===== src/rtl/axis_corr_peak.sv =====
// axis_corr_peak: saturating-magnitude peak picker for the bit correlator stream.
// Each accepted beat carries NUM_PARALLEL signed samples. A beat whose largest
// magnitude reaches the threshold opens a SEARCH_BEATS-long window. The window
// tracks the earliest largest sample and emits one {index, magnitude} report,
// then ignores DEAD_BEATS beats.
// Handshake: a transfer happens on a rising edge where valid and ready are both
// high. Valid never waits on ready. Data is held stable while valid is high and
// ready is low.
module axis_corr_peak #(
    parameter int NUM_PARALLEL = 8,
    parameter int SLAVE_WIDTH  = 128,
    parameter int INDEX_WIDTH  = 16,
    parameter int SEARCH_BEATS = 4,
    parameter int DEAD_BEATS   = 2,
    parameter int VALUE_WIDTH  = SLAVE_WIDTH / NUM_PARALLEL,
    parameter int MASTER_WIDTH = INDEX_WIDTH + VALUE_WIDTH
) (
    input  logic                    clk,
    input  logic                    rst,
    input  logic [VALUE_WIDTH-1:0]  threshold,
    input  logic                    s_axis_tvalid,
    output logic                    s_axis_tready,
    input  logic [SLAVE_WIDTH-1:0]  s_axis_tdata,
    output logic                    m_axis_tvalid,
    input  logic                    m_axis_tready,
    output logic [MASTER_WIDTH-1:0] m_axis_tdata
);

    localparam int LANE_W = (NUM_PARALLEL > 1) ? $clog2(NUM_PARALLEL) : 1;
    localparam int WIN_W  = $clog2(SEARCH_BEATS + 1);
    localparam int DEAD_W = (DEAD_BEATS > 0) ? $clog2(DEAD_BEATS + 1) : 1;

    localparam logic [VALUE_WIDTH-1:0] MAG_MIN_NEG = {1'b1, {(VALUE_WIDTH-1){1'b0}}};
    localparam logic [VALUE_WIDTH-1:0] MAG_MAX_POS = {1'b0, {(VALUE_WIDTH-1){1'b1}}};
    localparam logic [WIN_W-1:0]       WIN_LAST    = WIN_W'(SEARCH_BEATS);
    localparam logic [DEAD_W-1:0]      DEAD_LAST   = DEAD_W'(DEAD_BEATS - 1);
    localparam logic [INDEX_WIDTH-1:0] BEAT_STEP   = INDEX_WIDTH'(NUM_PARALLEL);

    typedef enum logic [1:0] {
        IDLE    = 2'd0,
        SEARCH  = 2'd1,
        HOLDOFF = 2'd2
    } state_t;

    // Exposed by name so checkers can bind to the window state directly.
    state_t state;

    logic                   advance;
    logic [VALUE_WIDTH-1:0] lane_mag [NUM_PARALLEL];
    logic [VALUE_WIDTH-1:0] beat_max;
    logic [LANE_W-1:0]      beat_lane;

    logic [INDEX_WIDTH-1:0] sample_cnt;
    logic                   s1_valid;
    logic [VALUE_WIDTH-1:0] s1_max;
    logic [LANE_W-1:0]      s1_lane;
    logic [INDEX_WIDTH-1:0] s1_base;
    logic [INDEX_WIDTH-1:0] cand_idx;

    logic [WIN_W-1:0]       win_cnt;
    logic [DEAD_W-1:0]      dead_cnt;
    logic [INDEX_WIDTH-1:0] peak_idx;
    logic [VALUE_WIDTH-1:0] peak_mag;
    logic                   close_q;

    // The whole pipe moves only when the report slot is free or being drained.
    assign advance       = ~m_axis_tvalid | m_axis_tready;
    assign s_axis_tready = advance & ~rst;

    // Per-lane absolute value. The most negative code saturates to the largest positive code.
    always_comb begin
        for (int n = 0; n < NUM_PARALLEL; n++) begin
            lane_mag[n] = s_axis_tdata[n*VALUE_WIDTH +: VALUE_WIDTH];
            if (lane_mag[n] == MAG_MIN_NEG) begin
                lane_mag[n] = MAG_MAX_POS;
            end else if (lane_mag[n][VALUE_WIDTH-1]) begin
                lane_mag[n] = ~lane_mag[n] + 1'b1;
            end
        end
    end

    // Largest magnitude in the beat. A strict compare keeps the lowest lane on ties.
    always_comb begin
        beat_max  = lane_mag[0];
        beat_lane = '0;
        for (int n = 1; n < NUM_PARALLEL; n++) begin
            if (lane_mag[n] > beat_max) begin
                beat_max  = lane_mag[n];
                beat_lane = LANE_W'(n);
            end
        end
    end

    // Stage 1: register the beat maximum with its base sample index and advance the counter.
    always_ff @(posedge clk) begin
        if (rst) begin
            sample_cnt <= '0;
            s1_valid   <= 1'b0;
            s1_max     <= '0;
            s1_lane    <= '0;
            s1_base    <= '0;
        end else if (advance) begin
            s1_valid <= s_axis_tvalid;
            if (s_axis_tvalid) begin
                s1_max     <= beat_max;
                s1_lane    <= beat_lane;
                s1_base    <= sample_cnt;
                sample_cnt <= sample_cnt + BEAT_STEP;
            end
        end
    end

    // The index may wrap inside a beat; the sum is taken modulo 2^INDEX_WIDTH.
    assign cand_idx = s1_base + INDEX_WIDTH'(s1_lane);

    // Stage 2: trigger, windowed peak search and dead-time holdoff.
    always_ff @(posedge clk) begin
        if (rst) begin
            state    <= IDLE;
            win_cnt  <= '0;
            dead_cnt <= '0;
            peak_idx <= '0;
            peak_mag <= '0;
            close_q  <= 1'b0;
        end else if (advance) begin
            close_q <= 1'b0;
            if (s1_valid) begin
                case (state)
                    IDLE: begin
                        if (s1_max >= threshold) begin
                            peak_idx <= cand_idx;
                            peak_mag <= s1_max;
                            win_cnt  <= WIN_W'(1);
                            if (SEARCH_BEATS == 1) begin
                                close_q  <= 1'b1;
                                dead_cnt <= '0;
                                state    <= (DEAD_BEATS > 0) ? HOLDOFF : IDLE;
                            end else begin
                                state <= SEARCH;
                            end
                        end
                    end
                    SEARCH: begin
                        win_cnt <= win_cnt + 1'b1;
                        // Strictly greater so the earliest peak survives ties.
                        if (s1_max > peak_mag) begin
                            peak_idx <= cand_idx;
                            peak_mag <= s1_max;
                        end
                        if (win_cnt + 1'b1 == WIN_LAST) begin
                            close_q  <= 1'b1;
                            dead_cnt <= '0;
                            state    <= (DEAD_BEATS > 0) ? HOLDOFF : IDLE;
                        end
                    end
                    HOLDOFF: begin
                        if (dead_cnt == DEAD_LAST) begin
                            state <= IDLE;
                        end else begin
                            dead_cnt <= dead_cnt + 1'b1;
                        end
                    end
                    default: begin
                        state <= IDLE;
                    end
                endcase
            end
        end
    end

    // Output slot: load the closed window's peak and hold it until the handshake.
    always_ff @(posedge clk) begin
        if (rst) begin
            m_axis_tvalid <= 1'b0;
            m_axis_tdata  <= '0;
        end else if (advance) begin
            if (close_q) begin
                m_axis_tvalid <= 1'b1;
                m_axis_tdata  <= {peak_idx, peak_mag};
            end else begin
                m_axis_tvalid <= 1'b0;
            end
        end
    end

endmodule


===== config.mk =====
export PLATFORM = asap7
export DESIGN_NAME = axis_corr_peak
export DESIGN_NICKNAME = d
export VERILOG_FILES = /design/src/rtl/axis_corr_peak.sv
export SDC_FILE = /design/constraint.sdc
export NUM_CORES = 1
export LEC_CHECK = 0
export BUFFER_PORTS_ARGS = -buffer_cell BUFx2_ASAP7_75t_R
export CAP_MARGIN = 20
export CORE_ASPECT_RATIO = 0.8
export CORE_MARGIN = 0.5
export CORE_UTILIZATION = 60
export CORNER = TC
export CTS_CLUSTER_SIZE = 24
export DETAILED_ROUTE_END_ITERATION = 16
export PLACE_DENSITY = 0.82
export SYNTH_ARGS = -nofsm -noshare
export SYNTH_HDL_FRONTEND = slang
export SYNTH_SLANG_ARGS = --single-unit

===== constraint.sdc =====
# times in ps, capacitances in fF
create_clock -name clk -period 2210 [get_ports clk]
set_input_delay 221 -clock clk [delete_from_list [all_inputs] [get_ports clk]]
set_output_delay 221 -clock clk [all_outputs]
set_load 3 [all_outputs]

==> results of run 1 <==
cell families (layout without fill, tap and decap cells):
family | count (synthesis) | in the layout | synth area share [%]
AND/OR/NAND/NOR | 784 | 784 | 30.7
AO/OA/AOI/OAI | 725 | 725 | 37.3
buffers and inverters | 292 | 391 | 7.37
XOR/XNOR | 124 | 124 | 8.32
flip-flops | 116 | 116 | 14.1
adder cells (fa/ha/maj) | 39 | 39 | 2.14
other | 1 | 1 | 0.0183
through the flow:
| step | util, % | cells |
|---|---|---|
| floorplan | - | 2081 |
| global placement | 62.2 | 2279 |
| detailed placement | 62.2 | 2279 |
| CTS | 64.1 | 2311 |
| global route | 64.2 | 2312 |
| finish | 64.2 | 2312 |
cells in the mapped netlist, drive strengths merged:
cell    count  area, um^2
NAND2     194        17.1
INV       165        7.22
OA211     155        18.1
OA21      131        13.4
BUF       127        10.5
AND2      121        10.6
AO21      118        10.4
DFFHQN    116        33.8
XNOR2     112        18.0
OR3       100        8.76
AND3       99        8.66
AOI21      82        9.56
NOR2       78        6.88
OAI21      55        6.42
OR2        52        4.55
OR4        51        5.22
AND4       40        4.10
MAJ        39        5.12
AO221      33        4.81
AND5       19        2.92
AO211      19        4.43
AOI211     19        3.32
OA22       18        2.62
OA31       18        3.94
AO32       17        1.98
AOI22      15        2.19
NAND3      12        2.06
XOR2       12        1.94
AOI221     11        2.25
NOR3       11        1.90
AO31       10        2.33
OAI22       9        1.31
OR5         7       0.816
AO22        6       0.787
OA221       4       0.933
OA33        3       0.437
AO222       1       0.175
AO33        1       0.146
TIELO       1      0.0437
path summary, 6_finish.rpt:
kind                          from  slack [ps]     endpoint  cells after the start
hold reg to reg        dead_cnt[1]          55  dead_cnt[1]                      1
hold / removal         dead_cnt[1]          55  dead_cnt[1]                      1
setup reg to reg         s1_max[0]        1468  peak_mag[3]                     19
setup / recovery  s_axis_tdata[16]          31    s1_max[2]                     45
critical path: cells and delay by family:
kind                   cells  cell delay [ps]
AO/OA/AOI/OAI             17              767
AND/OR/NAND/NOR           19              862
XOR/XNOR                   5              190
buffers and inverters      4              145
registers in the layout, indices dropped and copies added (netlist names):
name,flops
peak_idx,16
dead_cnt,2
sample_cnt,13
m_axis_tdata,31
state,2
win_cnt,3
s1_valid,1
close_q,1
peak_mag,15
s1_lane,3
s1_max,15
m_axis_tvalid,1
s1_base,13
per-layer routing:
| layer | GRT usage (%) | up-vias | wire [um] |
|---|---|---|---|
| M2 | 36.8 | 10930 | 2010 |
| M3 | 28.2 | 1766 | 2580 |
| M7 | 0 | - | 0 |
| M1 | - | 7784 | - |
| M4 | 3.62 | 148 | 787 |
| M6 | 0 | 0 | 0 |
| M5 | 1.88 | 0 | 94 |
power by group through the flow:
stage               Clock (W)  Sequential (W)  Combinational [W]
floorplan                   0       0.0000773           0.000389
detailed placement          0       0.0000788           0.000420
CTS                 0.0000979       0.0000773           0.000421
finish              0.0000976       0.0000774           0.000429
global route         0.000100       0.0000777           0.000442
global placement            0       0.0000788           0.000415
layout make-up:
cell class                      count  area share, %
Clock inverter                      5          0.143
Inverter                          165           2.83
Timing Repair Buffer              194           5.67
Multi-Input combinational cell   1672           73.8
Tie cell                            1         0.0171
Clock buffer                       27           2.79
Tap cell                          132           1.51
Sequential cell                   116           13.3
repair_timing:
action                                  in CTS  in global routing
hold buffers                                 0                  0
setup buffers                                0                  0
gates resized for setup                      0                  7
endpoints found under the setup margin       0                 17
==> results.yml, run 1 <==
run_status:
  status: "finished, final reports clean"
detailed_routing:
  viasPerCell: 8.92
  drc: 0
  drt_iter0_markers: 644
  vias: 20628
  ant_nets: 0
  firstDrtPassIters: 4
  wl_per_cell_um: 2.37
  drt-total-wl_um: 5480
die:
  core_um2: 397
  num_rows: 66
  fp.dieArea_um2: 441
  die-height_um: 18.9
  io_pins: 182
  initial_core_util_pct: 60.3
  dieWidth_um: 23.3
power_and_ir_drop:
  power_density_mw_per_mm2: 2370
  power_w: 0.000604
  comb_power_share_pct: 71.0
  power_leakage_nw: 211
  p_clk_share_pct: 16.2
  intPower_w: 0.000336
  seq_power_share_pct: 12.8
  p_sw_share_pct: 44.3
  peakVddDrop_mv: 1.45
  power_switching_w: 0.000268
place:
  placed_area_um2: 247
  hpwl_um: 4370
  gp_congestion: 0.635
  port_buffers: 180
  dp_slack_ps: -46.1
timing:
  finalCritPeriodShare_pct: 98.6
  finalSetupViolCount: 0
  setup-tns-final_ps: 0
  hold_ws_ps: 54.5
  slew_headroom_pct: 28.6
  period_needed_ps: 2179
  tightest_slew_ps: 228
  hold_violations: 0
  skew_ps: 11.2
  fin_ws_ps: 30.7
  rsz0062_at_grt: "false"
  max_freq_mhz: 459
  final_max_slew_viol_count: 0
job:
  max-cap-violations: 0
grt:
  grt_max_degree: 94
  grt_pass1_vias: 17890
  globalRouteOverflowTotal: 0
  grt_pass1_wl_um: 8580
  grt_use_total_pct: 14.5
worst_setup_path:
  path_max_fanout: 36
  max_stage_delay_ps: 75
  crit_required_ps: 2265
  critical_path_class: "in2reg"
  crit_path_frequent_cell: "XNOR2x2"
  startpoint_type: "input pin"
  cp.arrival_ps: 2234
  endpoint_kind: "register"
  cpMaxStageDelayCell: "OR4x1"
finish:
  regArea_um2: 33.8
  multiInputGateArea_um2: 188
  mostFrequentLayoutCells: "NAND2x1, BUFx2, INVx1"
  fin_area_um2: 255
  nets: 2315
  synthToLayoutAreaGrowth_pct: 6.49
  drive_gt1_share_pct: 43.2
  fill_cells: 2040
  diodes: 0
  layout_commonest_cell: "NAND2x1"
synth:
  syn_avg_cell_area_um2: 0.115
  syn_nets: 2229
  yosys_warnings: 1
  synth_area_um2: 240
  yosysSeqAreaShare_pct: 14.1
  synth-seq-cells: 116
  synth_cell_type_count: 54
  syn-instance-count: 2081
clock_network:
  cts_buffers: 17
  cts_root_buf: "BUFx8"
  cts_tree: "done"
  ctsLongestPathBuffers: 2
  cts.reportedPaths.clkPinSlew_ps: 11
  cts.htree.levels: 4
  cts_sinks: 116
  clk_latency_ps: 81
hold_path:
  hp-class: "reg2reg"
Power figures use the tool's default switching activity.
==> run 2, diff against run 1 <==
--- a/config.mk
+++ b/config.mk
@@ -13,6 +13,7 @@
 export CORNER = TC
 export CTS_CLUSTER_SIZE = 24
 export DETAILED_ROUTE_END_ITERATION = 16
+export GPL_TIMING_DRIVEN = 0
 export PLACE_DENSITY = 0.82
 export SYNTH_ARGS = -nofsm -noshare
 export SYNTH_HDL_FRONTEND = slang
==> run 2 against run 1 <==
  * Clock power hardly changed
  * Maximum frequency grew 6.1%
  * Wire length grew 5.8%
  * Setup slack improved by 130 ps
  * Sequential power is essentially flat
==> results.yml, run 2 (synthesis gave the netlist of run 1 again) <==
finish:
  nets: 2422
  fill_cells: 2102
  mostFrequentLayoutCells: "BUFx2, NAND2x1, INVx1"
  top_register: "m_axis_tdata"
  diodes: 0
  regArea_um2: 33.8
  layout_commonest_cell: "BUFx2"
  synthToLayoutAreaGrowth_pct: 10.1
  multiInputGateArea_um2: 188
  largestRegisters: "m_axis_tdata: 31 flops, peak_idx: 16 flops"
  drive_gt1_share_pct: 45.5
  largest_register_ffs: 31
detailed_routing:
  drt-total-wl_um: 5800
  wl_per_cell_um: 2.40
  wl_m4_um: 824
  wl_m3_um: 2760
  ant_nets: 0
  vias: 21194
  firstDrtPassIters: 4
  drc: 0
  viasPerCell: 8.76
  drt_iter0_markers: 596
  m2_length_um: 2120
worst_setup_path:
  crit_buf_inv: 10
  r2r_slack_ps: 1483
  startpoint_type: "input pin"
  crit_required_ps: 2266
  crit_path_frequent_cell: "OR4x1"
  cp.arrival_ps: 2110
  cpMaxStageDelayCell: "AOI22x1"
  cpLargestDelayFamily: "simple AND/OR/NAND/NOR gates"
  critical_path_class: "in2reg"
  max_stage_delay_ps: 57
  endpoint_kind: "register"
  path_max_fanout: 10
power_and_ir_drop:
  power_density_mw_per_mm2: 2370
  power_leakage_nw: 224
  peakVddDrop_mv: 1.19
place:
  gp_congestion: 0.618
  hpwl_um: 4730
  port_buffers: 174
  dp_slack_ps: 119
grt:
  grt_util_m2_pct: 39.1
  grt_pass1_vias: 18800
  globalRouteOverflowTotal: 0
  grt_pass1_wl_um: 9110
  use_m3_pct: 30.9
  grt_use_total_pct: 15.5
  grtUsagem4_pct: 3.56
  busiest_layer: "M2"
  grt_max_degree: 17
clock_network:
  cts-resized-gates: 0
  cts_sinks: 116
  cts_tree: "done"
  clk_latency_ps: 77
  cts.htree.levels: 4
  cts_buffers: 17
  cts.reportedPaths.clkPinSlew_ps: 11
  cts_root_buf: "BUFx8"
  cts_setup_buffers: 0
  hold_buffers: 0
  ctsLongestPathBuffers: 2
die:
  io_pins: 182
  core_um2: 397
  num_rows: 66
  die-height_um: 18.9
  dieWidth_um: 23.3
  fp.dieArea_um2: 441
  initial_core_util_pct: 60.3
timing:
  hold_violations: 0
  slew_headroom_pct: 71.7
  period_needed_ps: 2054
  tightest_slew_ps: 90.5
  max_freq_mhz: 487
  setup-tns-final_ps: 0
  finalCritPeriodShare_pct: 92.9
  rsz0062_at_grt: "false"
  final_max_slew_viol_count: 0
  fin_ws_ps: 156
  finalSetupViolCount: 0
  skew_ps: 6.35
job:
  max-cap-violations: 0
run_status:
  status: "finished, final reports clean"
hold_path:
  hp-class: "reg2reg"
run 2: cell count changes in the layout (fill, tap and decap cells not counted), sizes merged:
cell,delta
BUF,+108
INV,-1
run 2: area by class of cell:
type                    instances  share of cell area, %
multi-input cells            1672                   71.3
flip-flops and latches        116                   12.8
repair buffers                174                   4.81
plain buffers                 127                   3.96
clock buffers                  28                   2.81
inverters                     165                   2.74
well taps                     132                   1.46
clock inverters                 4                  0.111
tie cells                       1                 0.0166
run 2: power breakdown:
part	switching (W)	internal, W	total (W)
combinational	0.000237	0.000210	0.000447
sequential	0.00000603	0.0000714	0.0000775
clock	0.0000298	0.0000706	0.000100
total	0.000273	0.000352	0.000625
run 2: layer usage:
layer | part of all wire [%] | up-vias
M1 | - | 7998
M2 | 37 | 11287
M4 | 14 | 149
M6 | 0.035 | 2
M3 | 48 | 1756
M5 | 1.5 | 2
M7 | 0 | -
run 2: path summary, 6_finish.rpt:
check,startpoint,end,cells past startpoint
setup / recovery,s_axis_tdata[18],s1_max[11],50
hold / removal,dead_cnt[1],dead_cnt[1],1
setup reg to reg,s1_max[0],peak_mag[4],21
hold reg to reg,dead_cnt[1],dead_cnt[1],1
run 2: through the flow:
step | cells | power [W] | area [um^2] | util (%) | hold WS [ps]
floorplan | 2081 | 0.000467 | 240 | - | 52.5
global placement | 2387 | 0.000513 | 256 | 64.5 | 54.2
detailed placement | 2387 | 0.000518 | 256 | 64.5 | 54.5
CTS | 2419 | 0.000619 | 264 | 66.4 | 56.2
global route | 2419 | 0.000642 | 264 | 66.4 | 58.5
finish | 2419 | 0.000625 | 264 | 66.4 | 55.0
==> run 3, diff against run 2 <==
==> constraint.sdc (replaced) <==
# times in ps, capacitances in fF
create_clock -name clk -period 1950 [get_ports clk]
set_input_delay 195 -clock clk [delete_from_list [all_inputs] [get_ports clk]]
set_output_delay 195 -clock clk [all_outputs]
set_load 3 [all_outputs]
==> run 3 against run 2 <==
  * Cell area rose by 1.8%
  * Largest power group unchanged
  * Wire length rose by 1.4%
  * Clock power rose by 14%
  * Sequential cell count did not move
  * Clock-buffer cell count did not move
  * Hold slack barely moved
  * Sequential power rose by 13%
  * Setup slack got worse by 130 ps
==> results.yml, run 3 (synthesis gave the netlist of run 1 again) <==
finish:
  layout_commonest_cell: "BUFx2"
  largest_register_ffs: 31
  diodes: 0
  drive_gt1_share_pct: 47.1
  nets: 2456
  mostFrequentLayoutCells: "BUFx2, NAND2x1, INVx1"
  top_register: "m_axis_tdata"
  largestRegisters: "m_axis_tdata: 31 flops, peak_idx: 16 flops"
  fin_area_um2: 269
  synthToLayoutAreaGrowth_pct: 12.1
timing:
  period_needed_ps: 1927
  slew_headroom_pct: 71.8
  hold_violations: 0
  tightest_slew_ps: 90.2
  finalSetupViolCount: 0
  skew_ps: 6.24
  finalCritPeriodShare_pct: 98.8
  max_freq_mhz: 519
  final_max_slew_viol_count: 0
clock_network:
  cts_tree: "done"
  cts_sinks: 116
  clk_latency_ps: 77
  hold_buffers: 0
  cts.reportedPaths.clkPinSlew_ps: 11
  ctsLongestPathBuffers: 2
  cts.htree.levels: 4
  cts_root_buf: "BUFx8"
  cts_buffers: 17
detailed_routing:
  vias: 21325
  firstDrtPassIters: 5
  ant_nets: 0
  drt_iter0_markers: 566
  wl_per_cell_um: 2.40
  drt-total-wl_um: 5880
  viasPerCell: 8.69
  drc: 0
power_and_ir_drop:
  power_w: 0.000730
  power_density_mw_per_mm2: 2720
  peakVddDrop_mv: 1.30
  power_leakage_nw: 232
run_status:
  status: "finished, final reports clean"
die:
  num_rows: 66
  io_pins: 182
  core_um2: 397
  initial_core_util_pct: 60.3
  dieWidth_um: 23.3
  die-height_um: 18.9
  fp.dieArea_um2: 441
job:
  max-cap-violations: 0
worst_setup_path:
  crit_path_frequent_cell: "OR4x1"
  path_max_fanout: 10
  cp.arrival_ps: 1990
  critical_path_class: "in2reg"
  endpoint_kind: "register"
  startpoint_type: "input pin"
  crit_required_ps: 2013
  cpMaxStageDelayCell: "OR5x1"
  max_stage_delay_ps: 57
hold_path:
  hp-class: "reg2reg"
grt:
  globalRouteOverflowTotal: 0
  grt_max_degree: 17
  grt_pass1_wl_um: 9140
  grt_use_total_pct: 15.6
  grt_pass1_vias: 18873
place:
  port_buffers: 174
  placed_area_um2: 256
  gp_congestion: 0.618
  hpwl_um: 4730
-- run 3: cell types whose count changed in the layout (fill, tap and decap cells not counted), sizes merged --
cell	delta
BUF	+34
-- run 3: final cells by class --
cell class | count | area (um^2)
clock inverter | 4 | 0.292
multi-input combinational | 1672 | 189
sequential | 116 | 33.8
fill | 2100 | 129
buffer | 126 | 11.1
timing repair buffer | 209 | 15.9
tap | 132 | 3.85
tie | 1 | 0.0437
inverter | 165 | 7.22
clock buffer | 28 | 7.41
-- run 3: worst paths after layout --
kind	from	slack, ps	depth (start not counted)	to
min reg2reg	dead_cnt[1]	55	1	dead_cnt[1]
max	s_axis_tdata[23]	23	52	s1_max[12]
min	dead_cnt[1]	55	1	dead_cnt[1]
max reg2reg	s1_max[0]	1224	21	peak_mag[4]
-- run 3: routing by layer --
metal	wire length (um)	vias to the layer above	global-route usage, %	part of all wire, %
M7	0	-	0	0
M6	2	2	0.0593	0.034
M5	86	2	1.79	1.5
M4	826	147	3.54	14
M3	2810	1766	31.0	48
M2	2150	11343	39.3	37
M1	-	8065	-	-
-- run 3: metrics by stage --
stage | hold slack (ps) | setup WS [ps] | cells | setup TNS (ps) | util (%)
3_3_place_gp | 54.2 | -98.9 | 2387 | -1524 | 64.5
4_1_cts | 56.2 | 4.53 | 2429 | 0 | 66.7
3_5_place_dp | 54.5 | -115 | 2387 | -1790 | 64.5
5_1_grt | 58.5 | -4.68 | 2453 | -28.2 | 67.6
6_report | 55.0 | 23.1 | 2453 | 0 | 67.6
2_1_floorplan | 52.5 | 22.2 | 2081 | 0 | -
-- run 3: repair_timing --
item | CTS | global route
endpoints found under the setup margin | 17 | 17
setup buffers | 9 | 23
gates cloned | 1 | 2
endpoints found under the hold margin | 0 | 0
gates resized for setup | 9 | 43
pin swaps | 11 | 31
-- run 3: worst max-delay path: cells and delay by family --
| kind | cells | cell delay (ps) |
|---|---|---|
| buffers and inverters | 11 | 287 |
| XOR/XNOR | 1 | 21 |
| adder cells (fa/ha/maj) | 1 | 32 |
| AO/OA/AOI/OAI | 16 | 541 |
| AND/OR/NAND/NOR | 23 | 896 |
-- run 3: report_power, final --
| part | internal (W) | leakage [nW] | switching, W |
|---|---|---|---|
| Combinational | 0.000254 | 195 | 0.000274 |
| Clock | 0.0000801 | 11.8 | 0.0000339 |
| Sequential | 0.0000809 | 25.6 | 0.00000679 |
| Total | 0.000415 | 232 | 0.000314 |
